`config.mk`:
```
export PLATFORM = ihp-sg13g2
export DESIGN_NAME = bht_update_scheduler
export DESIGN_NICKNAME = d
export VERILOG_FILES = /design/src/rtl/bht_update_scheduler.sv
export SDC_FILE = /design/constraint.sdc
export NUM_CORES = 1
export LEC_CHECK = 0
export BUFFER_PORTS_ARGS = -buffer_cell sg13g2_buf_4
export CORE_MARGIN = 20
export CORE_UTILIZATION = 40
export CTS_BUF_LIST = sg13g2_buf_8 sg13g2_buf_16
export DETAILED_ROUTE_END_ITERATION = 8
export SLEW_MARGIN = 5
export SYNTH_ARGS = -nofsm -noshare
export SYNTH_HDL_FRONTEND = slang
export SYNTH_SLANG_ARGS = --single-unit
export TNS_END_PERCENT = 20
```
`constraint.sdc`:
```
create_clock -name clk -period 1.25 [get_ports clk]
set_input_delay 0.25 -clock clk [delete_from_list [all_inputs] [get_ports clk]]
set_output_delay 0.25 -clock clk [all_outputs]
set_load 0.05 [all_outputs]
```
`src/rtl/bht_update_scheduler.sv`:
```
// bht_update_scheduler
// Shares one single-port table of 2-bit saturating counters between branch
// lookups and a small queue of resolved-branch feedback updates. After reset
// the table is swept to weakly-not-taken. Updates are read-modify-write
// (UPD_RD then UPD_WR). Lookups win arbitration unless the queue is full or
// has starved for STARVE_LIMIT consecutive grants.
// Optional build macro: BHT_SCHED_STATS_EN adds o_stall_cnt (32-bit count of
// cycles with a lookup request pending but not accepted).
module bht_update_scheduler #(
  parameter int INDEX_BITS   = 10,
  parameter int FIFO_DEPTH   = 4,
  parameter int STARVE_LIMIT = 8
) (
  input  logic                  clk,
  input  logic                  rst,
  input  logic                  i_req_valid,
  input  logic [INDEX_BITS-1:0] i_req_index,
  output logic                  o_req_ready,
  output logic                  o_pred_valid,
  output logic                  o_pred_taken,
  input  logic                  i_fb_valid,
  input  logic [INDEX_BITS-1:0] i_fb_index,
  input  logic                  i_fb_taken,
  output logic                  o_fb_ready,
  output logic                  tbl_en,
  output logic                  tbl_we,
  output logic [INDEX_BITS-1:0] tbl_addr,
  output logic [1:0]            tbl_wdata,
  input  logic [1:0]            tbl_rdata,
  output logic                  o_init_done
`ifdef BHT_SCHED_STATS_EN
  ,
  output logic [31:0]           o_stall_cnt
`endif
);

  localparam int PTR_W = $clog2(FIFO_DEPTH);
  localparam int CNT_W = PTR_W + 1;
  localparam int STV_W = $clog2(STARVE_LIMIT + 1);

  localparam logic [1:0] ST_INIT   = 2'd0;
  localparam logic [1:0] ST_IDLE   = 2'd1;
  localparam logic [1:0] ST_UPD_RD = 2'd2;
  localparam logic [1:0] ST_UPD_WR = 2'd3;

  localparam logic [INDEX_BITS-1:0] ADDR_ONE = 1;
  localparam logic [INDEX_BITS-1:0] ADDR_MAX = '1;
  localparam logic [PTR_W-1:0]      PTR_ONE  = 1;
  localparam logic [CNT_W-1:0]      CNT_ONE  = 1;
  localparam logic [CNT_W-1:0]      CNT_FULL = CNT_W'(FIFO_DEPTH);
  localparam logic [STV_W-1:0]      STV_ONE  = 1;
  localparam logic [STV_W-1:0]      STV_MAX  = STV_W'(STARVE_LIMIT);

  logic [1:0]            state_q, state_d;
  logic [INDEX_BITS-1:0] init_addr_q, init_addr_d;
  logic                  init_done_q, init_done_d;
  logic [PTR_W-1:0]      wr_ptr_q, rd_ptr_q;
  logic [CNT_W-1:0]      count_q;
  logic [STV_W-1:0]      starve_q;
  logic                  pred_valid_q;

  logic [INDEX_BITS-1:0] fifo_idx_q [FIFO_DEPTH];
  logic                  fifo_tkn_q [FIFO_DEPTH];

  logic                  fifo_empty, fifo_full, push, pop;
  logic                  upd_sel, grant;
  logic [INDEX_BITS-1:0] head_idx;
  logic                  head_tkn;
  logic [1:0]            upd_val;
  logic                  tbl_en_raw, tbl_we_raw;

  assign fifo_empty = (count_q == '0);
  assign fifo_full  = (count_q == CNT_FULL);
  assign o_fb_ready = ~fifo_full;
  assign push       = i_fb_valid & ~fifo_full;
  assign pop        = (state_q == ST_UPD_WR);
  assign head_idx   = fifo_idx_q[rd_ptr_q];
  assign head_tkn   = fifo_tkn_q[rd_ptr_q];

  // Update wins when nothing else wants the table, or it can no longer wait.
  assign upd_sel     = (state_q == ST_IDLE) & ~fifo_empty &
                       (~i_req_valid | fifo_full | (starve_q == STV_MAX));
  assign o_req_ready = (state_q == ST_IDLE) & ~upd_sel;
  assign grant       = i_req_valid & o_req_ready;

  assign o_pred_valid = pred_valid_q;
  assign o_pred_taken = pred_valid_q & tbl_rdata[1];
  assign o_init_done  = init_done_q;

  // Saturating counter step for the head entry, from the value read in UPD_RD.
  always_comb begin
    upd_val = tbl_rdata;
    if (head_tkn) begin
      if (tbl_rdata != 2'b11) upd_val = tbl_rdata + 2'b01;
    end else begin
      if (tbl_rdata != 2'b00) upd_val = tbl_rdata - 2'b01;
    end
  end

  // Next-state logic: sweep, then idle arbitration, then two-cycle update.
  always_comb begin
    state_d     = state_q;
    init_addr_d = init_addr_q;
    init_done_d = init_done_q;
    case (state_q)
      ST_INIT: begin
        init_addr_d = init_addr_q + ADDR_ONE;
        if (init_addr_q == ADDR_MAX) begin
          state_d     = ST_IDLE;
          init_done_d = 1'b1;
        end
      end
      ST_IDLE:   if (upd_sel) state_d = ST_UPD_RD;
      ST_UPD_RD: state_d = ST_UPD_WR;
      ST_UPD_WR: state_d = ST_IDLE;
      default:   state_d = ST_INIT;
    endcase
  end

  // Table port steering; the enables are forced off while reset is held.
  always_comb begin
    tbl_en_raw = 1'b0;
    tbl_we_raw = 1'b0;
    tbl_addr   = i_req_index;
    tbl_wdata  = upd_val;
    case (state_q)
      ST_INIT: begin
        tbl_en_raw = 1'b1;
        tbl_we_raw = 1'b1;
        tbl_addr   = init_addr_q;
        tbl_wdata  = 2'b01;
      end
      ST_IDLE: tbl_en_raw = grant;
      ST_UPD_RD: begin
        tbl_en_raw = 1'b1;
        tbl_addr   = head_idx;
      end
      ST_UPD_WR: begin
        tbl_en_raw = 1'b1;
        tbl_we_raw = 1'b1;
        tbl_addr   = head_idx;
      end
      default: ;
    endcase
  end

  assign tbl_en = tbl_en_raw & ~rst;
  assign tbl_we = tbl_we_raw & ~rst;

  // Control state registers.
  always_ff @(posedge clk or posedge rst) begin
    if (rst) begin
      state_q     <= ST_INIT;
      init_addr_q <= '0;
      init_done_q <= 1'b0;
    end else begin
      state_q     <= state_d;
      init_addr_q <= init_addr_d;
      init_done_q <= init_done_d;
    end
  end

  // Queue pointers and occupancy; push and pop together keep the count.
  always_ff @(posedge clk or posedge rst) begin
    if (rst) begin
      wr_ptr_q <= '0;
      rd_ptr_q <= '0;
      count_q  <= '0;
    end else begin
      if (push) wr_ptr_q <= wr_ptr_q + PTR_ONE;
      if (pop)  rd_ptr_q <= rd_ptr_q + PTR_ONE;
      case ({push, pop})
        2'b10:   count_q <= count_q + CNT_ONE;
        2'b01:   count_q <= count_q - CNT_ONE;
        default: count_q <= count_q;
      endcase
    end
  end

  // Queue payload storage; one write port, selected by the write pointer.
  generate
    for (genvar gi = 0; gi < FIFO_DEPTH; gi++) begin : g_fifo
      always_ff @(posedge clk) begin
        if (push && (wr_ptr_q == PTR_W'(gi))) begin
          fifo_idx_q[gi] <= i_fb_index;
          fifo_tkn_q[gi] <= i_fb_taken;
        end
      end
    end
  endgenerate

  // Starvation counter: lookups granted while updates are waiting.
  always_ff @(posedge clk or posedge rst) begin
    if (rst) begin
      starve_q <= '0;
    end else if (upd_sel || fifo_empty) begin
      starve_q <= '0;
    end else if (grant) begin
      starve_q <= starve_q + STV_ONE;
    end
  end

  // Prediction valid follows the lookup grant by the table read latency.
  always_ff @(posedge clk or posedge rst) begin
    if (rst) pred_valid_q <= 1'b0;
    else     pred_valid_q <= grant;
  end

`ifdef BHT_SCHED_STATS_EN
  logic [31:0] stall_cnt_q;

  // Saturating count of cycles a lookup is held off.
  always_ff @(posedge clk or posedge rst) begin
    if (rst) begin
      stall_cnt_q <= '0;
    end else if (i_req_valid && !o_req_ready && (stall_cnt_q != 32'hFFFF_FFFF)) begin
      stall_cnt_q <= stall_cnt_q + 32'd1;
    end
  end

  assign o_stall_cnt = stall_cnt_q;
`endif

endmodule

```
==> results_dict.tcl, run 1 <==
set metrics [dict create \
    htreeDepth 4 \
    fin_area_mm2 0.008148 \
    cpLargestDelayFamily "multiplexers" \
    antennaDiodeCount 0 \
    rows 31 \
    start_util_pct 42.30 \
    arrival_ns 1.11 \
    worstPathRequired_ns 1.00 \
    cts_tree "built" \
    coreArea_mm2 0.01440 \
    ant_nets 0 \
    viasPerCell 5.401 \
    fin_crit_sh_pct 108.6 \
    hold_class "in2reg" \
    fillers 741 \
    slew_viol_final 0 \
    multi_input_area_mm2 0.002566 \
    cts_buffer_depth 2 \
    route.metal4.wl_um 51 \
    grt_pass1_vias 2440 \
    routed-via-count 2209 \
    antenna_found_initial 0 \
    timing.rr.end "fifo_idx_q[0][8]" \
    root_buffer "buf_8" \
    rsz0062_at_grt "true" \
    synth_seq_area_share_pct 55.50 \
    grt.overflow.total 0 \
    crit_chain "mux4_1 -> o21ai_1 -> a21oi_1 -> buf_4" \
    grt_pass1_wl_um 16140 \
    placed_area_mm2 0.007167 \
    area_delta_synth_final_pct 33.78 \
    ys_ff_latch 69 \
    synthCells 279 \
    violations "max-fanout violations, negative setup slack" \
    worstPathMaxFanout 4 \
    slew_headroom_pct 89.89 \
    synth.avg_cell_area_um2 21.83 \
    route.detailed.drc 0 \
    die_x_um 163.4 \
    drt_first_pass_iters 6 \
    metal3WireLength_um 4690 \
    synth_ff_type "dfrbpq_1" \
    synth_top_cell_by_area "dfrbpq_1" \
    taps 0 \
    nNetsFinal 427 \
    path_clk_slew_ns 0.03 \
    insertion_delay_ns 0.30 \
    drive_above_1_share_pct 25.92 \
    wirelength_metal2_um 5529 \
    num_io_pins 46 \
    hp-start "i_fb_index[6]" \
    critPathSlowestCell "mux4_1" \
    gp_congestion 0.4769 \
    yosysTopAreaCellShare_pct 55.50 \
    fmax_mhz 736.4 \
    crit_buf_inv 1 \
    end_kind "output port" \
    period_needed_ns 1.358 \
    cts_sinks 69 \
    worstSetupStartpointType "flip-flop" \
    synth.area.top_cells "dfrbpq_1, mux2_1, mux4_1" \
    synth_area_mm2 0.006091 \
    maxCapViolCount 0 \
    crit_type "reg2out" \
    reg2reg_from "count_q[1]" \
    fin_ws_ns -0.1080 \
    port_buffers 45 \
    yosys-top-cells-count "dfrbpq_1, mux2_1, nand2_1, a21oi_1, xnor2_1" \
    chipHeight_um 163.4 \
    yosysMostFrequentCell "dfrbpq_1" \
    p_per_area_mw_per_mm2 1368 \
    place_hpwl_um 7992 \
    synth_warnings 1 \
    rrSetupSlack_ns 0.08 \
    clock_skew_ns 0.01540 \
    drv_fanout 1 \
    finalHoldViolCount 0 \
    setup_viol 14 \
    power_leakage_uw 0.4582 \
    grt_usage_pct 5.534 \
    run_status "finished, violations left" \
    dieArea_mm2 0.02670 \
    finalWirelength_um 10270 \
    regArea_mm2 0.003395 \
    grt_max_degree 17 \
    wl_per_cell_um 25.11 \
    r2r.worst_path.cells 6 \
    vdd_drop_max_mv 14.28 \
    slowest_delay_ns 0.29 \
    tightest_slew_ns 0.2536 \
    numCtsBuffers 17 \
    worstHoldEndpoint "fifo_idx_q[3][6]" \
    drt_iter0_markers 100 \
    ys_types 32 \
    whs_ns 0.1599 \
    hold_path_depth 2 \
]
-- what timing repair did --
| action | 4_1_cts | 5_1_grt |
|---|---|---|
| pin swaps | 10 | 2 |
| hold buffers | 0 | 0 |
| resized for setup | 21 | 12 |
| endpoints found under the setup margin | 15 | 23 |
| setup buffers | 3 | 1 |
-- per-layer routing --
layer   vias to the layer above  share of wire (%)  track usage [%]
Metal4                        0               0.50                0
Metal5                        -                  0                0
Metal3                       20                 46            8.984
Metal1                     1252                  -                -
Metal2                      937                 54            13.68
-- placed cells by master (no fill, tap or decap), types with 2 or more instances in the layout --
master and count:
and2_1 7, nor2_2 2, buf_1 12, xor2_1 4
a21oi_1 16, nor2b_1 11, nor3_1 2, nand2b_1 2
a22oi_1 2, nor2_1 11, inv_1 17, nand2_1 11
buf_8 9, buf_4 45, mux4_1 11, nor2b_2 2
dfrbpq_2 8, tiehi 44, nor3_2 2, buf_2 8
nand4_1 5, or2_1 3, buf_16 16, mux2_1 44
nand2_2 9, nand3_1 7, xnor2_1 16, o21ai_1 15
dfrbpq_1 61
-- kinds of logic after synthesis --
family	synth area share (%)
AO/OA/AOI/OAI	5.331
XOR/XNOR	4.766
buffers and inverters	3.247
flip-flops	55.50
multiplexers	19.99
other	0.1192
AND/OR/NAND/NOR	11.05
-- where the power goes --
part	total [µW]	internal (µW)	switching, µW
logic	3550	1870	1680
clock network	2720	1940	783
registers	4870	4400	475
total	11100	8200	2940
-- sequential cells by signal (all words and copies together), names as in the netlist --
name,cells
o_init_done,1
count_q,3
o_pred_valid,1
wr_ptr_q,2
state_q,2
fifo_tkn_q,4
init_addr_q,10
fifo_idx_q,40
starve_q,4
rd_ptr_q,2
-- worst max-delay path by stage --
stage,slack (ns),from,end,cells past startpoint
finish,-0.11,rd_ptr_q[0],tbl_wdata[1],4
global route,-0.17,starve_q[3],tbl_en,7
CTS,-0.13,rd_ptr_q[0],tbl_addr[5],5
detailed placement,0.09,count_q[0],fifo_idx_q[0][8],5
global placement,0.09,starve_q[3],o_req_ready,6
floorplan,-0.02,rd_ptr_q[0],tbl_wdata[0],4
-- final cells by class --
type,count,area share (%)
clock buffers,17,9.196
clock inverters,11,0.7348
inverters,8,0.7125
multi-input cells,187,31.49
flip-flops and latches,69,41.66
tie cells,44,3.919
repair buffers,73,12.29
-- through the flow --
stage          worst slack [ns]  util, %  std cells  power, µW  TNS (ns)
6_report                -0.1080    56.59        409      11140    -1.218
5_1_grt                 -0.1707    56.59        409      11650    -2.161
4_1_cts                 -0.1254    56.15        408      11190    -1.488
3_5_place_dp            0.08711    49.77        377       8297         0
3_3_place_gp            0.09098    49.77        377       8248         0
2_1_floorplan          -0.02120        -        322       7298  -0.02120
(Power assumes the default switching activity.)
==> run 2, diff against run 1 <==
--- a/config.mk
+++ b/config.mk
@@ -10,6 +10,7 @@
 export CORE_UTILIZATION = 40
 export CTS_BUF_LIST = sg13g2_buf_8 sg13g2_buf_16
 export DETAILED_ROUTE_END_ITERATION = 8
+export RECOVER_POWER = 25
 export SLEW_MARGIN = 5
 export SYNTH_ARGS = -nofsm -noshare
 export SYNTH_HDL_FRONTEND = slang
==> run 2 against run 1 <==
The flow still finishes with violations (max-fanout violations, negative setup slack). Sequential power is essentially flat. Non-clock buffer count unchanged. Maximum frequency about the same. Power about the same. Clock power is essentially flat. Critical endpoint unchanged. Largest cell class unchanged. Largest power group unchanged. Highest routed layer unchanged.
==> results_dict.tcl, run 2 (same netlist as run 1, synthesis figures left out) <==
set metrics [dict create \
    period_needed_ns 1.358 \
    slowest_delay_ns 0.29 \
    area_delta_synth_final_pct 33.27 \
    taps 0 \
    hold_class "in2reg" \
    nNetsFinal 427 \
    finalHoldViolCount 0 \
    clock_skew_ns 0.01540 \
    drv_fanout 1 \
    cts_hold_buf 0 \
    power_leakage_uw 0.4588 \
    dp_slack_ns 0.08711 \
    end_kind "output port" \
    die_x_um 163.4 \
    grt_pass1_wl_um 16140 \
    path_clk_slew_ns 0.03 \
    sw_frac_of_total_pct 26.41 \
    fin_ws_ns -0.1081 \
    num_io_pins 46 \
    viasPerCell 5.403 \
    finalWirelength_um 10280 \
    top_register "fifo_idx_q" \
    port_buffers 45 \
    p_int_uw 8197 \
    crit_chain "mux4_1 -> o21ai_1 -> a21oi_1 -> buf_4" \
    metal3WireLength_um 4694 \
    grt_usage_pct 5.534 \
    dieArea_mm2 0.02670 \
    vdd_drop_max_mv 14.28 \
    coreArea_mm2 0.01440 \
    cp-startpoint "rd_ptr_q[0]" \
    slew_headroom_pct 89.89 \
    rows 31 \
    violations "max-fanout violations, negative setup slack" \
    p_comb_share_pct 31.8 \
    grt_pass1_vias 2440 \
    total_power_uw 11140 \
    layout_common_cells "dfrbpq_1, mux2_1, tiehi" \
    cts_buffer_depth 2 \
    fmax_mhz 736.3 \
    route.metal4.wl_um 51 \
    reg2reg_from "count_q[1]" \
    maxCapViolCount 0 \
    insertion_delay_ns 0.30 \
    grt_max_degree 17 \
    numCtsBuffers 17 \
    drt_iter0_markers 98 \
    arrival_ns 1.11 \
    crit_buf_inv 1 \
    p_per_area_mw_per_mm2 1372 \
    largest_register_ffs 40 \
    crit_type "reg2out" \
    mostFrequentLayoutCell "dfrbpq_1" \
    fin_area_mm2 0.008118 \
    seqPwrFrac_pct 43.7 \
    root_buffer "buf_8" \
    tightest_slew_ns 0.2536 \
    cpLargestDelayFamily "multiplexers" \
    ant_nets 0 \
    hp-start "i_fb_index[6]" \
    power.share.clock_pct 24.4 \
    rsz0062_at_grt "true" \
    fin_crit_sh_pct 108.6 \
    place_hpwl_um 7992 \
    setup_viol 14 \
    grt.overflow.total 0 \
    cts_tree "built" \
    run_status "finished, violations left" \
    drive_above_1_share_pct 25.18 \
    htreeDepth 4 \
    critPathSlowestCell "mux4_1" \
    wl_per_cell_um 25.13 \
    top_regs "fifo_idx_q: 40 flops, init_addr_q: 10 flops" \
    worstPathMaxFanout 4 \
    gp_congestion 0.4769 \
    worstPathRequired_ns 1.00 \
    placed_area_mm2 0.007167 \
    antennaDiodeCount 0 \
    wirelength_metal2_um 5534 \
    start_util_pct 42.30 \
    chipHeight_um 163.4 \
    switching_power_uw 2942 \
    route.detailed.drc 0 \
    slew_viol_final 0 \
    routed-via-count 2210 \
    cts_sinks 69 \
    drt_first_pass_iters 6 \
    antenna_found_initial 0 \
    worstSetupStartpointType "flip-flop" \
]
run 2: per-stage QoR:
stage	instances	hold slack, ns	TNS, ns	utilization [%]
2_1_floorplan	322	0.2681	-0.02120	-
3_3_place_gp	377	0.2811	0	49.77
3_5_place_dp	377	0.2849	0	49.77
4_1_cts	408	0.1473	-1.488	56.15
5_1_grt	409	0.1372	-2.161	56.38
6_report	409	0.1599	-1.212	56.38
run 2: final cells by class:
| cell class | instances | area, µm² |
|---|---|---|
| inverter | 8 | 58.06 |
| clock buffer | 17 | 749.3 |
| timing repair buffer | 73 | 970.7 |
| fill | 745 | 6281 |
| tie | 44 | 319.3 |
| sequential | 69 | 3395 |
| multi-input combinational | 187 | 2566 |
| clock inverter | 11 | 59.88 |
run 2: repair_timing:
item,in CTS,in global routing
endpoints found under the setup margin,15,23
gates resized for setup,21,12
pin swaps,10,2
setup buffers,3,1
run 2: final timing paths:
path	end	slack [ns]	cells past startpoint
setup reg to reg	fifo_idx_q[0][8]	0.08	6
max in group asynchronous	init_addr_q[7]	0.40	4
setup / recovery	tbl_wdata[1]	-0.11	4
hold reg to reg	count_q[1]	0.29	1
min in group asynchronous	starve_q[1]	0.31	2
hold / removal	fifo_idx_q[3][6]	0.16	2
run 2: power by group through the flow:
stage	registers [µW]	logic [µW]	clock network, µW
after floorplan	4700	2600	0
after global placement	4870	3380	0
after detailed placement	4890	3410	0
after CTS	4880	3540	2770
after global routing	4970	3820	2860
final	4870	3550	2720
run 2: layer usage:
layer / global-route usage, % / part of all wire, % / vias to the layer above
Metal5: 0 / 0 / -
Metal4: 0 / 0.50 / 0
Metal3: 8.984 / 46 / 20
Metal2: 13.68 / 54 / 938
Metal1: - / - / 1252
==> run 3, diff against run 2 <==
--- a/config.mk
+++ b/config.mk
@@ -5,7 +5,7 @@
 export SDC_FILE = /design/constraint.sdc
 export NUM_CORES = 1
 export LEC_CHECK = 0
-export BUFFER_PORTS_ARGS = -buffer_cell sg13g2_buf_4
+export BUFFER_PORTS_ARGS = -buffer_cell sg13g2_buf_2
 export CORE_MARGIN = 20
 export CORE_UTILIZATION = 40
 export CTS_BUF_LIST = sg13g2_buf_8 sg13g2_buf_16
==> run 3 against run 2 <==
The run still ends with max-fanout violations, negative setup slack unresolved. Maximum frequency shrank 2.6%. Combinational power hardly changed. Via count up 4.0%. Wire length is 1.6% higher. Sequential cell count unchanged. Critical path depth is the same. Design area decreased by 0.83%. Cell count up 2.2%. Sequential power about the same. Hold slack gained 0.015 ns. Sequential share of layout area rose by 0.39 points. Largest power group unchanged.
==> results_dict.tcl, run 3 (same netlist as run 1, synthesis figures left out) <==
set metrics [dict create \
    worstSetupStartpointType "flip-flop" \
    grt_pass1_vias 2534 \
    tightest_slew_ns 0.2558 \
    grt.overflow.total 0 \
    root_buffer "buf_8" \
    dieArea_mm2 0.02670 \
    drv_fanout 1 \
    cts_hold_buf 0 \
    cts_sinks 69 \
    rows 31 \
    drt_first_pass_iters 4 \
    crit_chain "mux4_1 -> o21ai_1 -> a21oi_1 -> buf_4" \
    viasPerCell 5.498 \
    ant_nets 0 \
    top_regs "fifo_idx_q: 40 flops, init_addr_q: 10 flops" \
    route.detailed.drc 0 \
    finalHoldViolCount 0 \
    antenna_found_initial 0 \
    switching_power_uw 2970 \
    drt_iter0_markers 81 \
    numCtsBuffers 17 \
    period_needed_ns 1.395 \
    drive_above_1_share_pct 26.08 \
    seqPwrFrac_pct 43.9 \
    sw_frac_of_total_pct 26.59 \
    gp_congestion 0.4753 \
    cp-startpoint "rd_ptr_q[0]" \
    power.share.clock_pct 24.3 \
    critPathSlowestCell "mux4_1" \
    fin_area_mm2 0.008050 \
    htreeDepth 4 \
    fmax_mhz 717.0 \
    instances_no_fill 418 \
    p_per_area_mw_per_mm2 1387 \
    place_hpwl_um 7903 \
    run_status "finished, violations left" \
    top_register "fifo_idx_q" \
    setup_tns_ns -1.120 \
    start_util_pct 42.30 \
    metal3WireLength_um 4797 \
    grt_pass1_wl_um 16300 \
    slew_viol_final 0 \
    hp-start "i_fb_index[6]" \
    cpLargestDelayFamily "multiplexers" \
    whs_ns 0.1746 \
    finalWirelength_um 10440 \
    wirelength_metal2_um 5541 \
    fin_ws_ns -0.1447 \
    slowest_delay_ns 0.31 \
    taps 0 \
    grt_max_degree 17 \
    worstPathMaxFanout 4 \
    setup_viol 17 \
    arrival_ns 1.14 \
    clock_skew_ns 0.004582 \
    coreArea_mm2 0.01440 \
    fin_crit_sh_pct 111.6 \
    nNetsFinal 436 \
    reg2reg_from "starve_q[2]" \
    vdd_drop_max_mv 20.24 \
    violations "max-fanout violations, negative setup slack" \
    p_comb_share_pct 31.8 \
    die_x_um 163.4 \
    insertion_delay_ns 0.29 \
    path_clk_slew_ns 0.03 \
    wl_per_cell_um 24.99 \
    power_leakage_uw 0.4567 \
    placed_area_mm2 0.006911 \
    hold_class "in2reg" \
    route.metal4.wl_um 104 \
    layout_common_cells "dfrbpq_1, mux2_1, tiehi" \
    routed-via-count 2298 \
    worstPathRequired_ns 1.00 \
    chipHeight_um 163.4 \
    end_kind "output port" \
    grt_usage_pct 5.523 \
    maxCapViolCount 0 \
    crit_type "reg2out" \
    slew_headroom_pct 89.80 \
    dp.cells 379 \
    cts_buffer_depth 2 \
    p_int_uw 8198 \
    rsz0062_at_grt "true" \
    antennaDiodeCount 0 \
    num_io_pins 46 \
    port_buffers 45 \
    cts_tree "built" \
    largest_register_ffs 40 \
    mostFrequentLayoutCell "dfrbpq_1" \
    crit_buf_inv 1 \
    area_delta_synth_final_pct 32.17 \
]
==> run 3: cell types whose count changed in the layout (fill, tap and decap cells not counted), sizes merged <==
cell  before  now
buf       90   99
==> run 3: worst paths after layout <==
kind | depth (start not counted) | endpoint | slack, ns
worst max register to register | 12 | starve_q[3] | -0.01
worst min-delay path | 2 | fifo_idx_q[3][6] | 0.17
worst min register to register | 1 | init_addr_q[5] | 0.29
max in group asynchronous | 3 | wr_ptr_q[0] | 0.60
min in group asynchronous | 2 | init_addr_q[8] | 0.35
worst max-delay path | 4 | tbl_wdata[1] | -0.14
==> run 3: power by group through the flow <==
stage | registers, µW | clock network, µW | logic, µW
floorplan | 4700 | 0 | 2600
global placement | 4880 | 0 | 3160
detailed placement | 4900 | 0 | 3210
CTS | 4910 | 2750 | 3380
global route | 5010 | 2850 | 3820
finish | 4900 | 2710 | 3550
==> run 3: timing repair <==
| action | CTS | global route |
|---|---|---|
| pin swaps | 1 | 13 |
| setup buffers | 1 | 10 |
| endpoints found under the setup margin | 15 | 29 |
| gates resized for setup | 20 | 35 |
==> run 3: metal layers <==
layer	GRT usage, %	vias to the layer above	part of all wire, %
Metal1	-	1269	-
Metal2	13.53	1007	53
Metal3	9.063	22	46
Metal4	0	0	1.0
Metal5	0	-	0
==> run 3: final cells by class <==
type | instances | area, µm²
Fill cell | 769 | 6349
Timing Repair Buffer | 82 | 883.6
Clock inverter | 11 | 59.88
Multi-Input combinational cell | 187 | 2584
Tie cell | 44 | 319.3
Sequential cell | 69 | 3398
Clock buffer | 17 | 749.3
Inverter | 8 | 56.25
==> run 3: worst reg2reg max path: cells and delay by family (launching register included) <==
kind                   cells  stage delay [ns]
AOI/OAI and AO/OA          1             0.07
and+or+nand+nor            3             0.32
DFF                        1             0.19
buffers and inverters      8             0.56
==> run 3: through the flow <==
stage / setup slack, ns / total power, µW / util [%]
floorplan: -0.02120 / 7298 / -
finish: -0.1447 / 11170 / 55.91
detailed placement: 0.01600 / 8112 / 48.00
CTS: -0.1655 / 11040 / 54.47
global placement: 0.07558 / 8046 / 48.00
global route: -0.2240 / 11680 / 55.91
